[config.mk]
export PLATFORM = asap7
export DESIGN_NAME = mod_arith_arb
export DESIGN_NICKNAME = d
export VERILOG_FILES = /design/src/rtl/mod_arith_pkg.sv /design/src/rtl/mod_arith_rr_pick.sv /design/src/rtl/mod_arith_arb.sv
export SDC_FILE = /design/constraint.sdc
export NUM_CORES = 1
export LEC_CHECK = 0
export BUFFER_PORTS_ARGS = -buffer_cell BUFx4_ASAP7_75t_R
export CAP_MARGIN = 20
export CORE_AREA = 1 1 5.1 5.3
export CORNER = BC
export DETAILED_ROUTE_END_ITERATION = 10
export DIE_AREA = 0 0 6.1 6.3
export PLACE_DENSITY = 0.67
export SYNTH_ARGS = -nofsm -noshare
export SYNTH_HDL_FRONTEND = slang
export SYNTH_HIERARCHICAL = 1
export SYNTH_MINIMUM_KEEP_SIZE = 0
export SYNTH_SLANG_ARGS = --single-unit
[constraint.sdc]
# times in ps, capacitances in fF
create_clock -name clk -period 145 [get_ports clk]
set_clock_uncertainty 10 [all_clocks]
set_input_delay 7.25 -clock clk [delete_from_list [all_inputs] [get_ports clk]]
set_output_delay 7.25 -clock clk [all_outputs]
set_load 1 [all_outputs]
[src/rtl/mod_arith_pkg.sv]
// mod_arith_pkg: op codes and arbiter state encodings shared by the modular-arithmetic blocks.
package mod_arith_pkg;

   typedef enum logic [2:0] {
      X_MUL_Y = 3'd0,
      X_MUL_X = 3'd1,
      X_SQR   = 3'd2,
      X_SUB_Y = 3'd3,
      X_ADD_Y = 3'd4,
      X_INV   = 3'd5,
      X_LDX   = 3'd6,
      X_RTB   = 3'd7
   } arith_op_e;

   typedef enum logic {
      ARB_IDLE = 1'b0,
      ARB_RUN  = 1'b1
   } arb_state_e;

   localparam int ARITH_OPW = 3;

endpackage

[src/rtl/mod_arith_rr_pick.sv]
// mod_arith_rr_pick: first eligible index at or after the pointer, wrapping modulo NREQ.
module mod_arith_rr_pick #(
   parameter int NREQ = 2,
   parameter int IDXW = 1
) (
   input  logic [NREQ-1:0] elig_i,
   input  logic [IDXW-1:0] ptr_i,
   output logic [IDXW-1:0] idx_o,
   output logic            any_o
);

   // scan from the farthest offset down so the nearest eligible index is written last
   always_comb begin
      idx_o = '0;
      for (int k = NREQ - 1; k >= 0; k--)
         if (elig_i[(int'(ptr_i) + k) % NREQ]) idx_o = IDXW'((int'(ptr_i) + k) % NREQ);
   end

   assign any_o = |elig_i;

endmodule

[src/rtl/mod_arith_arb.sv]
// mod_arith_arb: round-robin sharing of one modular-arithmetic unit between NREQ requesters.
// MOD_ARITH_ARB_LOCK_EN adds a requester lock that keeps accumulator chains on one owner.
module mod_arith_arb
   import mod_arith_pkg::*;
#(
   parameter int NREQ = 2,
   parameter int IDXW = 1
) (
   input  logic                      clk,
   input  logic                      rst,
   input  logic                      clear,
   input  logic [NREQ-1:0]           req_valid,
   input  logic [ARITH_OPW*NREQ-1:0] req_op,
   input  logic [NREQ-1:0]           req_opt_mod,
   input  logic [NREQ-1:0]           req_opt_accx,
   input  logic [NREQ-1:0]           req_opt_accy,
   input  logic [NREQ-1:0]           req_lock,
   output logic [NREQ-1:0]           req_grant,
   output logic [NREQ-1:0]           req_done,
   output logic [NREQ-1:0]           req_abort,
   output logic [ARITH_OPW-1:0]      arith_op,
   output logic                      arith_en,
   output logic                      arith_opt_mod,
   output logic                      arith_opt_accx,
   output logic                      arith_opt_accy,
   output logic                      arith_clear,
   input  logic                      arith_ready,
   output logic                      busy,
   output logic [IDXW-1:0]           owner
);

   arb_state_e      state_q, state_d;
   logic [IDXW-1:0] rr_q, rr_d, owner_q, owner_d, win;
   logic [NREQ-1:0] elig;
   logic            any, issue, fin, kill;

`ifdef MOD_ARITH_ARB_LOCK_EN
   logic            lock_q, lock_d;
   logic [IDXW-1:0] lock_idx_q, lock_idx_d;
   assign elig = lock_q ? req_valid & (NREQ'(1) << lock_idx_q) : req_valid;
`else
   logic unused_lock;
   assign unused_lock = ^req_lock;
   assign elig = req_valid;
`endif

   mod_arith_rr_pick #(.NREQ(NREQ), .IDXW(IDXW)) u_pick (
      .elig_i(elig),
      .ptr_i (rr_q),
      .idx_o (win),
      .any_o (any)
   );

   // clear outranks both issue and completion
   assign issue = !rst && !clear && arith_ready && any && state_q == ARB_IDLE;
   assign fin   = !rst && !clear && arith_ready && state_q == ARB_RUN;
   assign kill  = !rst && clear && state_q == ARB_RUN;

   assign arith_en       = issue;
   assign arith_op       = issue ? req_op[ARITH_OPW*int'(win) +: ARITH_OPW] : '0;
   assign arith_opt_mod  = issue && req_opt_mod[win];
   assign arith_opt_accx = issue && req_opt_accx[win];
   assign arith_opt_accy = issue && req_opt_accy[win];
   assign arith_clear    = !rst && clear;
   assign req_grant      = issue ? NREQ'(1) << win : '0;
   assign req_done       = fin ? NREQ'(1) << owner_q : '0;
   assign req_abort      = kill ? NREQ'(1) << owner_q : '0;
   assign busy           = state_q == ARB_RUN;
   assign owner          = owner_q;

   always_comb begin
      state_d = state_q;
      rr_d    = rr_q;
      owner_d = owner_q;
      if (issue) begin
         state_d = ARB_RUN;
         owner_d = win;
         rr_d    = win == IDXW'(NREQ - 1) ? '0 : win + 1'b1;
      end else if (fin || kill) begin
         state_d = ARB_IDLE;
      end
   end

`ifdef MOD_ARITH_ARB_LOCK_EN
   // while locked only lock_idx can win, so any grant re-evaluates the lock from that requester
   assign lock_d     = clear ? 1'b0 : issue ? req_lock[win] : lock_q;
   assign lock_idx_d = issue ? win : lock_idx_q;

   always_ff @(posedge clk) begin
      if (rst) begin
         lock_q     <= 1'b0;
         lock_idx_q <= '0;
      end else begin
         lock_q     <= lock_d;
         lock_idx_q <= lock_idx_d;
      end
   end
`endif

   always_ff @(posedge clk) begin
      if (rst) begin
         state_q <= ARB_IDLE;
         rr_q    <= '0;
         owner_q <= '0;
      end else begin
         state_q <= state_d;
         rr_q    <= rr_d;
         owner_q <= owner_d;
      end
   end

endmodule

* Word level (Yosys, flattened, before mapping)
Cells that the tools add are included.
** Word-level totals
- Memory bits (read-only) :: 0
- Register bits :: 3
- RAM bits :: 0
- Memories kept :: 0
- Output and inout port bits :: 16
- Latch bits :: 0
- Input port bits :: 20
- Logic and storage cells :: 49
** Operators by class
- Mux-type cells :: 20
- Reduce and logical (&&, ||, !) cells :: 15
- Eq/ne operators :: 0
- Multipliers :: 1
- Bitwise gates (word level) :: 2
- $add $sub $neg :: 2
- Shift operators :: 3
- Divide/modulo/power cells :: 0
- Magnitude comparators :: 3
** Operators by type and width (count)
- $mux 1 :: 16
- $logic_and 1x1->1 :: 10
- $mux 2 :: 3
- $shiftx 6x4->3 :: 1
- $lt 1x2->1 const B :: 2
- $shl 1x1->2 const A :: 2
- $lt 2x3->1 const B :: 1
- $mul 2x1->3 const A :: 1
- $mux 3 :: 1
- $add 1x1->1 const B :: 2
- $logic_not 1->1 :: 2
- $reduce_bool 2->1 :: 1
- $reduce_or 2->1 :: 1
- $and 1x1->1 const A :: 1
- $logic_or 1x1->1 :: 1
- $not 1->1 :: 1

* Depth between registers and ports, before layout
Gate-level depths: netlist of run 1.
- Depth in word-level cells :: 10
- Depth in mapped cells :: 5
- Depth with buffers taken out :: 5

* By module
Netlist of run 1, hierarchy kept.
** By module, submodules not included
- mod_arith_arb :: cells each 44, area an instance 4.841 um^2, times used 1, sequential area each 0.875 um^2
- mod_arith_rr_pick :: cells each 3, area an instance 0.262 um^2, times used 1, sequential area each 0.000 um^2

* Least setup slack after synthesis of run 1
No wires, ideal clock.
- Path kind :: register to register
- From :: register rr_q
- To :: register owner_q (netlist: owner)
- Setup slack :: 6.0 ps
- Stages on the path, launching flop included :: 6
- Arrival time :: 116.1 ps
- Setup time :: 12.8 ps
- Data required time :: 122.2 ps
- Clock period less this slack :: 139.0 ps
- Cell sequence :: DFFHQNx1 INVx1 OA21x2 INVx2 AND4x2 AOI211x1
** Between the ends
- Cells in the longest elaborated chain, start to end :: 6
- Elaborated cells between the ends (all ways) :: 8
** RTL lines
- start: declaration :: line mod_arith_arb.sv:33 : logic [IDXW-1:0] rr_q, rr_d, owner_q, owner_d, win;
- start signal: assignment :: line mod_arith_arb.sv:107 : rr_q <= rr_d;
- $add 1x1->1 :: line mod_arith_rr_pick.sv:16 : if (elig_i[(int'(ptr_i) + k) % NREQ]) idx_o = IDXW'((int'(ptr_i) + k) % NREQ);
- $mux 1 (not written as such) (3 in series) :: line mod_arith_rr_pick.sv:16
- $mux 1 :: line mod_arith_rr_pick.sv:16
- $mux 1 * :: line mod_arith_rr_pick.sv:16
- via win :: line mod_arith_arb.sv:33
- end signal: assignment :: line mod_arith_arb.sv:108 : owner_q <= owner_d;
- end: declaration :: line mod_arith_arb.sv:33
The timed path passes the listed nets; every way through them passes the cells marked *. The select of a mux whose other input is x is not followed.
A chain may end at the register's enable or synchronous reset.

* Worst setup path in the final report of run 1
- From :: register rr_q
- To :: output arith_opt_accy
** Between the ends
- Cells in the longest elaborated chain, start to end :: 9
- Elaborated cells between the ends (all ways) :: 11
** RTL lines
- $add 1x1->1 :: line mod_arith_rr_pick.sv:16
- $mux 1 (not written as such) (3 in series) :: line mod_arith_rr_pick.sv:16
- $mux 1 :: line mod_arith_rr_pick.sv:16
- $mux 1 * :: line mod_arith_rr_pick.sv:16
- via win :: line mod_arith_arb.sv:33
- $mux 1 (not written as such) * (2 in series) :: line mod_arith_arb.sv:63 : assign arith_opt_accy = issue && req_opt_accy[win];
- $logic_and 1x1->1 * :: line mod_arith_arb.sv:63
- end: declaration :: line mod_arith_arb.sv:25 : output logic arith_opt_accy,
Marked as above.

==> results of run 1 <==
==> layout make-up <==
| type | count | area (µm²) | area share |
|---|---|---|---|
| inverter | 7 | 0.394 | 0.0364 |
| sequential | 3 | 0.875 | 0.0810 |
| clock buffer | 4 | 0.292 | 0.0270 |
| timing repair buffer | 42 | 4.53 | 0.420 |
| multi-input combinational | 36 | 3.83 | 0.355 |
| tap | 30 | 0.875 | 0.0810 |
==> through the flow <==
step | area (µm²) | hold slack, ps | total power [µW] | std cells | worst slack [ps]
finish | 10.8 | 3.52 | 151 | 122 | -29.1
global route | 10.8 | 4.12 | 156 | 122 | -34.1
CTS | 10.8 | 3.35 | 152 | 122 | -28.7
detailed placement | 9.52 | 13.4 | 92.9 | 112 | -6.64
global placement | 9.52 | 13.4 | 92.6 | 112 | -5.85
floorplan | 5.10 | -7.49 | 64.4 | 47 | 6.05
==> power by group through the flow <==
| stage | clock network (µW) | logic (µW) | registers, µW |
|---|---|---|---|
| floorplan | 0 | 28.5 | 35.9 |
| global placement | 0 | 57.1 | 35.5 |
| detailed placement | 0 | 57.4 | 35.5 |
| CTS | 53.2 | 63.6 | 35.1 |
| global route | 54.7 | 66.5 | 35.3 |
| finish | 52.8 | 63.5 | 35.2 |
==> metal layers <==
metal  vias up  routed length, µm
M2         274                 50
M6           0                  0
M7           -                  0
M1         244                  -
M3          38                 69
M4          19                 17
M5           0                 15
==> state kept, by name, summed over array words and instances, names as in the netlist <==
name,flops
owner,1
rr_q,1
busy,1
==> layout by cell type (no fill, tap or decap), types with 3 or more instances in the layout <==
master	Yosys	layout
BUFx4	0	21
AND2x2	13	13
BUFx6f	0	8
BUFx3	1	7
AO21x1	6	6
BUFx2	0	6
INVx1	5	4
AND3x1	4	4
BUFx4f	0	4
DFFHQNx1	3	3
==> worst register-to-register path, stage delays in order (launching register included) <==
cell,delay (ps)
DFFHQNx1,38
INVx1,7
OA21x2,25
INVx3,13
AND4x2,30
BUFx3,14
AOI211x1,7
==> synth_stat cells <==
library cell / n
AND4x2: 2
BUFx3: 1
NOR2x2: 1
AND2x2: 13
AND3x1: 4
DFFHQNx1: 3
INVx4: 1
AO21x1: 6
AND4x1: 1
AND2x4: 1
OR2x4: 1
INVx1: 5
OA21x2: 2
NOR2x1: 2
AOI211x1: 2
NAND3x2: 1
INVx2: 1
==> logic make-up (layout without fill, tap and decap cells) <==
logic type,count (synthesis),after routing,share of synthesized area
and+or+nand+nor,26,26,0.529
AOI/OAI and AO/OA,10,10,0.211
buffers and inverters,8,53,0.0886
DFF,3,3,0.171
==> how the worst max path moves through the flow <==
stage | depth (start not counted) | start | end | slack [ps]
2_1_floorplan | 5 | rr_q$_SDFFE_PP0P_ | owner$_SDFFE_PP0P_ | 6
3_3_place_gp | 6 | rr_q$_SDFFE_PP0P_ | arith_op[0] | -6
3_5_place_dp | 6 | rr_q$_SDFFE_PP0P_ | arith_op[0] | -7
4_1_cts | 6 | rr_q$_SDFFE_PP0P_ | arith_op[0] | -29
5_1_grt | 6 | rr_q$_SDFFE_PP0P_ | arith_op[0] | -34
6_report | 6 | rr_q$_SDFFE_PP0P_ | arith_opt_accy | -29
==> repair_timing <==
| action | 4_1_cts | 5_1_grt |
|---|---|---|
| endpoints found under the setup margin | 13 | 15 |
| hold endpoints to repair | 2 | 0 |
| pin swaps | 11 | 5 |
| gates resized for setup | 22 | 1 |
| setup buffers | 4 | 1 |
| hold buffers | 2 | 0 |
==> results.tsv, run 1 <==
stage	metric	value	unit
sta	max-slew violations	0	
logic_synthesis	sequential fraction of the synthesis area	0.171	
clock_network	CTS tree	built	
sta	final hold viol count	0	
sta	RSZ-0062 raised after global routing	true	
global_routing	M3 usage in global routing	0.108	
critical_path	flop-to-flop setup slack	-8	ps
critical_path	CP max stage delay	38	ps
logic_synthesis	mapped cell area	5.10	µm²
global_routing	M2 Usage GRT	0.100	
critical_path	critical path's slowest cell	DFFHQNx1	
detailed_routing	final wirelength	153	µm
sta	final setup violation count	10	
sta	Setup TNS	-229	ps
critical_path	CP endpoint kind	output port	
logic_synthesis	#FFs+latches synth	3	
logic_synthesis	Synth Instances	47	
sta	fin worst setup slack	-29.1	ps
placed_design	dpl hpwl	118	µm
pwr	Comb pwr share	0.419	
pwr	switching pwr	41.1	µW
cells_and_area	Area growth, synth to finish	112	%
clock_network	Clock Pin Slew Worst Setup and Hold Paths	7	ps
critical_path	cell mode on critical path	AND2x2	
detailed_routing	Iter 0 DRT Violations	19	
logic_synthesis	top cell type's share of synthesized area	0.223	
critical_path	kind of critical path	flop to output port	
worst_hold_path	Hold EP	busy$_SDFFE_PP0P_	
logic_synthesis	Distinct cells, synth	17	
detailed_routing	vias	575	
detailed_routing	number of vias per cell	4.71	
cells_and_area	Nets	113	
run_status	violated checks	negative setup slack	
global_routing	first-pass GRT wire length	266	µm
pwr	switching share of power	0.272	
global_routing	GR peak layer	M3	
critical_path	worst r2r src	rr_q$_SDFFE_PP0P_	
pwr	Lkg Pwr	0.00838	µW
pwr	Int Pwr	110	µW
cells_and_area	Final Util	0.659	
clock_network	CTS Buf Count	3	
floorplan	Rows	15	
clock_network	H-tree Lvls	1	
cells_and_area	fill cell count	89	
run_status	status	finished with violations	
floorplan	starting density of the core	0.311	
worst_hold_path	hold_sp	arith_ready	
critical_path	crit path cell chain	INVx1, OA21x2, AND2x2, AO21x1, AND2x2, BUFx6f	
sta	final worst path period need	174	ps
critical_path	Worst R2R End	owner$_SDFFE_PP0P_	
cells_and_area	layout cell share with drive strength beyond 1	0.772	
clock_network	Clock Sinks	3	
global_routing	largest net degree at the start of global routing	9	
clock_network	Root Driver	BUFx2	
cells_and_area	Antenna Cells	0	
detailed_routing	wire length per cell	1.25	µm
floorplan	Die H	6.30	µm
floorplan	Die ar.	38.4	µm²
floorplan	Ports	36	
critical_path	reg2reg path depth	6	
pwr	Peak VDD IR	2.26	mV
detailed_routing	DRT Pass-1 Iters	2	
global_routing	vias in the first global route	684	
worst_hold_path	worst min path class	primary input to flop	
clock_network	Clk Latency, worst-skew pair	25	ps
critical_path	Startpoint Class	flop	
detailed_routing	antenna-violating nets left	0	
logic_synthesis	Area contributors post-synth	AND2x2 (22%), DFFHQNx1 (17%), AO21x1 (10%)	
logic_synthesis	synth warn	33	
critical_path	Buffers & Inverters on Critical Path	2	
pwr	Clock power frac	0.348	
sta	Slew Limit Headroom	0.869	
global_routing	grt M4 use	0.0195	
logic_synthesis	area leader, netlist	AND2x2	
pwr	PD cells	14000	mW/mm²
detailed_routing	DRC	0	
critical_path	top cell family by delay on the critical path	compound AO/OA/AOI/OAI gates	
floorplan	total core area	16.4	µm²
logic_synthesis	Syn Area/Cell	0.109	µm²
placed_design	GPL Wtd Cong	0.479	
placed_design	port bufs	33	
run	max-capacitance violation count	0	
floorplan	Die W	6.10	µm
pwr	Seq pwr share	0.232	
worst_hold_path	worst hold path depth	3	
global_routing	Overflow after GRT	0	
critical_path	worst-path maximum fanout	8	
global_routing	GRT Util Overall	0.0556	
critical_path	crit path DAT	157	ps
sta	worst-margin pin slew	41.9	ps
sta	f_max	5.74	GHz
clock_network	Clock Tree Buf Depth	2	
critical_path	Req. time, crit path	128	ps
logic_synthesis	Syn Nets	67	
sta	crit share post-route	1.20	
Power figures use the tool's default switching activity.
==> run 2, diff against run 1 <==
--- a/config.mk
+++ b/config.mk
@@ -7,13 +7,12 @@
 export LEC_CHECK = 0
 export BUFFER_PORTS_ARGS = -buffer_cell BUFx4_ASAP7_75t_R
 export CAP_MARGIN = 20
-export CORE_AREA = 1 1 5.1 5.3
+export CORE_MARGIN = 1
+export CORE_UTILIZATION = 32
 export CORNER = BC
 export DETAILED_ROUTE_END_ITERATION = 10
-export DIE_AREA = 0 0 6.1 6.3
-export PLACE_DENSITY = 0.67
+export PLACE_DENSITY = 0.68
+export RECOVER_POWER = 50
 export SYNTH_ARGS = -nofsm -noshare
 export SYNTH_HDL_FRONTEND = slang
-export SYNTH_HIERARCHICAL = 1
-export SYNTH_MINIMUM_KEEP_SIZE = 0
 export SYNTH_SLANG_ARGS = --single-unit
==> run 2 against run 1 <==
Net effect:
- the run still ends with negative setup slack unresolved
- design area grew 1.8%
- synthesized cell count grew 6.4%
- maximum frequency grew 5.4%
- via count grew 17%
- first-iteration DRC count shrank 47%
- combinational power grew 3.3%
- worst hold slack gained 7.4 ps
- non-clock buffer count grew 2
- global-route usage grew 0.56 points
- critical endpoint unchanged
==> results.tsv, run 2 <==
stage	metric	value	unit	change
run_status	status	finished with violations		unchanged
run_status	violated checks	negative setup slack		unchanged
floorplan	Ports	36		unchanged
sta	RSZ-0062 raised after global routing	true		unchanged
floorplan	Die H	6.08	µm	was 6.30 µm
floorplan	Rows	14		was 15
sta	final worst path period need	165	ps	was 174 ps
logic_synthesis	sequential fraction of the synthesis area	0.164		was 0.171
sta	WHS	10.9	ps	was 3.52 ps
detailed_routing	M2 Wirelength	63	µm	was 50 µm
clock_network	Clock Sinks	3		unchanged
clock_network	Clock Tree Buf Depth	2		unchanged
pwr	Lkg Pwr	0.00835	µW	was 0.00838 µW
sta	fin worst setup slack	-20.1	ps	was -29.1 ps
cells_and_area	commonest non-fill, non-tap cells in the layout	BUFx4 (21), OA21x2 (13), AND3x1 (11), BUFx2 (8)		was BUFx4 (21), AND2x2 (13), BUFx6f (8), BUFx3 (7)
logic_synthesis	Post-synth top cells	OA21x2 (13), AND3x1 (11), INVx1 (8), AND2x2 (3), DFFHQNx1 (3)		was AND2x2 (13), AO21x1 (6), INVx1 (5), AND3x1 (4), DFFHQNx1 (3)
pwr	Clock power frac	0.343		was 0.348
sta	f_max	6.06	GHz	was 5.74 GHz
detailed_routing	M4 WL post-DR	10	µm	was 17 µm
critical_path	Worst R2R End	owner$_SDFFE_PP0P_		unchanged
clock_network	CTS Buf Count	3		unchanged
critical_path	worst-path maximum fanout	6		was 8
pwr	Peak VDD IR	2.26	mV	about the same
worst_hold_path	worst min path class	primary input to flop		unchanged
logic_synthesis	Area contributors post-synth	OA21x2 (25%), AND3x1 (18%), DFFHQNx1 (16%)		was AND2x2 (22%), DFFHQNx1 (17%), AO21x1 (10%)
floorplan	Die ar.	37.0	µm²	was 38.4 µm²
cells_and_area	Area growth, synth to finish	106	%	was 112%
detailed_routing	number of vias per cell	5.39		was 4.71
logic_synthesis	#FFs+latches synth	3		unchanged
floorplan	total core area	15.3	µm²	was 16.4 µm²
worst_hold_path	Hold EP	busy$_SDFFE_PP0P_		unchanged
global_routing	vias in the first global route	702		was 684
global_routing	first-pass GRT wire length	285	µm	was 266 µm
clock_network	Root Driver	BUFx2		unchanged
pwr	Seq pwr share	0.227		was 0.232
global_routing	largest net degree at the start of global routing	8		was 9
detailed_routing	final wirelength	172	µm	was 153 µm
critical_path	crit path DAT	148	ps	was 157 ps
pwr	Int Pwr	110	µW	about the same
detailed_routing	vias	674		was 575
critical_path	reg2reg path depth	4		was 6
critical_path	flop-to-flop setup slack	11	ps	was -8 ps
worst_hold_path	worst hold path depth	4		was 3
logic_synthesis	area leader, netlist	OA21x2		was AND2x2
global_routing	Overflow after GRT	0		unchanged
logic_synthesis	Async S/R FF share, synth	0		unchanged
clock_network	H-tree Lvls	1		unchanged
placed_design	port bufs	33		unchanged
run	max-capacitance violation count	0		unchanged
detailed_routing	Iter 0 DRT Violations	10		was 19
detailed_routing	DRT Pass-1 Iters	2		unchanged
sta	worst-margin pin slew	31.5	ps	was 41.9 ps
sta	crit share post-route	1.14		was 1.20
logic_synthesis	Distinct cells, synth	16		was 17
placed_design	dpl hpwl	138	µm	was 118 µm
detailed_routing	antenna-violating nets left	0		unchanged
logic_synthesis	Syn Area/Cell	0.107	µm²	was 0.109 µm²
logic_synthesis	mapped cell area	5.34	µm²	was 5.10 µm²
pwr	PD cells	13900	mW/mm²	was 14,000 mW/mm²
logic_synthesis	top cell type's share of synthesized area	0.249		was 0.223
sta	final setup violation count	9		was 10
clock_network	Clock Pin Slew Worst Setup and Hold Paths	7	ps	about the same
cells_and_area	Antenna Cells	0		unchanged
sta	max-slew violations	0		unchanged
pwr	Comb pwr share	0.430		was 0.419
worst_hold_path	hold_sp	clear		was arith_ready
cells_and_area	commonest non-fill, non-tap cell in the layout	BUFx4		unchanged
detailed_routing	DRC	0		unchanged
cells_and_area	Nets	118		was 113
clock_network	Clk Latency, worst-skew pair	25	ps	about the same
logic_synthesis	Main synth FF type	DFFHQNx1		unchanged
logic_synthesis	synth warn	1		was 33
cells_and_area	layout cell share with drive strength beyond 1	0.701		was 0.772
placed_design	Post-DP Area	9.78	µm²	was 9.52 µm²
placed_design	GPL Wtd Cong	0.477		was 0.479
global_routing	GRT Util Overall	0.0611		was 0.0556
detailed_routing	M3 wire length	81	µm	was 69 µm
critical_path	worst r2r src	busy$_SDFFE_PP0P_		was rr_q$_SDFFE_PP0P_
floorplan	Die W	6.08	µm	was 6.10 µm
logic_synthesis	top-count cell post-synth	OA21x2		was AND2x2
sta	Slew Limit Headroom	0.902		was 0.869
clock_network	CTS tree	built		unchanged
pwr	switching pwr	42.3	µW	was 41.1 µW
detailed_routing	wire length per cell	1.38	µm	was 1.25 µm
pwr	switching share of power	0.278		was 0.272
critical_path	CP endpoint kind	output port		unchanged
floorplan	starting density of the core	0.349		was 0.311
critical_path	Req. time, crit path	128	ps	about the same
critical_path	Startpoint Class	flop		unchanged
logic_synthesis	Synth Instances	50		was 47
sta	final hold viol count	0		unchanged
critical_path	kind of critical path	flop to output port		unchanged
logic_synthesis	Syn Nets	70		was 67
cells_and_area	post-route cell area	11.0	µm²	was 10.8 µm²
run 2: layout make-up:
type,count,area [µm²]
repair buffers,44,4.68
fillers,100,4.32
multi-input cells,37,3.88
flip-flops and latches,3,0.875
well taps,28,0.816
inverters,9,0.452
clock buffers,4,0.292
run 2: kinds of logic (layout without fill, tap and decap cells):
| kind of cell | count (synthesis) | in the layout | share of synthesized area |
|---|---|---|---|
| simple gates | 21 | 21 | 0.391 |
| compound gates | 16 | 16 | 0.336 |
| buf+inv | 10 | 57 | 0.109 |
| flops | 3 | 3 | 0.164 |
run 2: worst max path at each step:
| stage | cells after the start | startpoint | slack [ps] | end |
|---|---|---|---|---|
| 2_1_floorplan | 3 | busy$_SDFFE_PP0P_ | 7 | owner$_SDFFE_PP0P_ |
| 3_3_place_gp | 5 | rr_q$_SDFFE_PP0P_ | 2 | arith_opt_mod |
| 3_5_place_dp | 5 | rr_q$_SDFFE_PP0P_ | 0.7 | arith_op[0] |
| 4_1_cts | 5 | rr_q$_SDFFE_PP0P_ | -20 | arith_op[0] |
| 5_1_grt | 5 | rr_q$_SDFFE_PP0P_ | -24 | arith_op[0] |
| 6_report | 5 | rr_q$_SDFFE_PP0P_ | -20 | arith_opt_accy |
run 2: routing by layer:
layer  share of wire  track usage
M7                 0            0
M6                 0            0
M5             0.099       0.0413
M4             0.058       0.0118
M3              0.47        0.115
M2              0.37        0.132
run 2: per-stage QoR:
| step | std cells | util | setup slack [ps] | total power (µW) | TNS, ps |
|---|---|---|---|---|---|
| 2_1_floorplan | 50 | - | 6.95 | 63.9 | 0 |
| 3_3_place_gp | 114 | 0.639 | 2.43 | 95.0 | 0 |
| 3_5_place_dp | 114 | 0.639 | 0.736 | 95.2 | 0 |
| 4_1_cts | 125 | 0.716 | -20.2 | 153 | -137 |
| 5_1_grt | 125 | 0.718 | -23.8 | 157 | -176 |
| 6_report | 125 | 0.718 | -20.1 | 152 | -136 |
run 2: power by group through the flow:
stage	combinational (µW)	sequential, µW	clock (µW)
after detailed placement	60.1	35.2	0
after global placement	59.8	35.2	0
after floorplan	28.5	35.5	0
after CTS	65.4	34.5	53.0
final	65.6	34.6	52.2
after global routing	67.7	34.6	54.5
run 2: worst max-delay path, stage by stage (launching register included):
cell,delay (ps)
DFFHQNx1,41
NAND2x1,18
BUFx6f,17
AND3x1,18
OA21x2,16
BUFx6f,11
run 2: what timing repair did:
action	CTS	global route
endpoints found under the setup margin	13	13
setup buffers	3	0
hold endpoints to repair	2	0
pin swaps	15	4
resized for setup	17	2
hold buffers	4	0
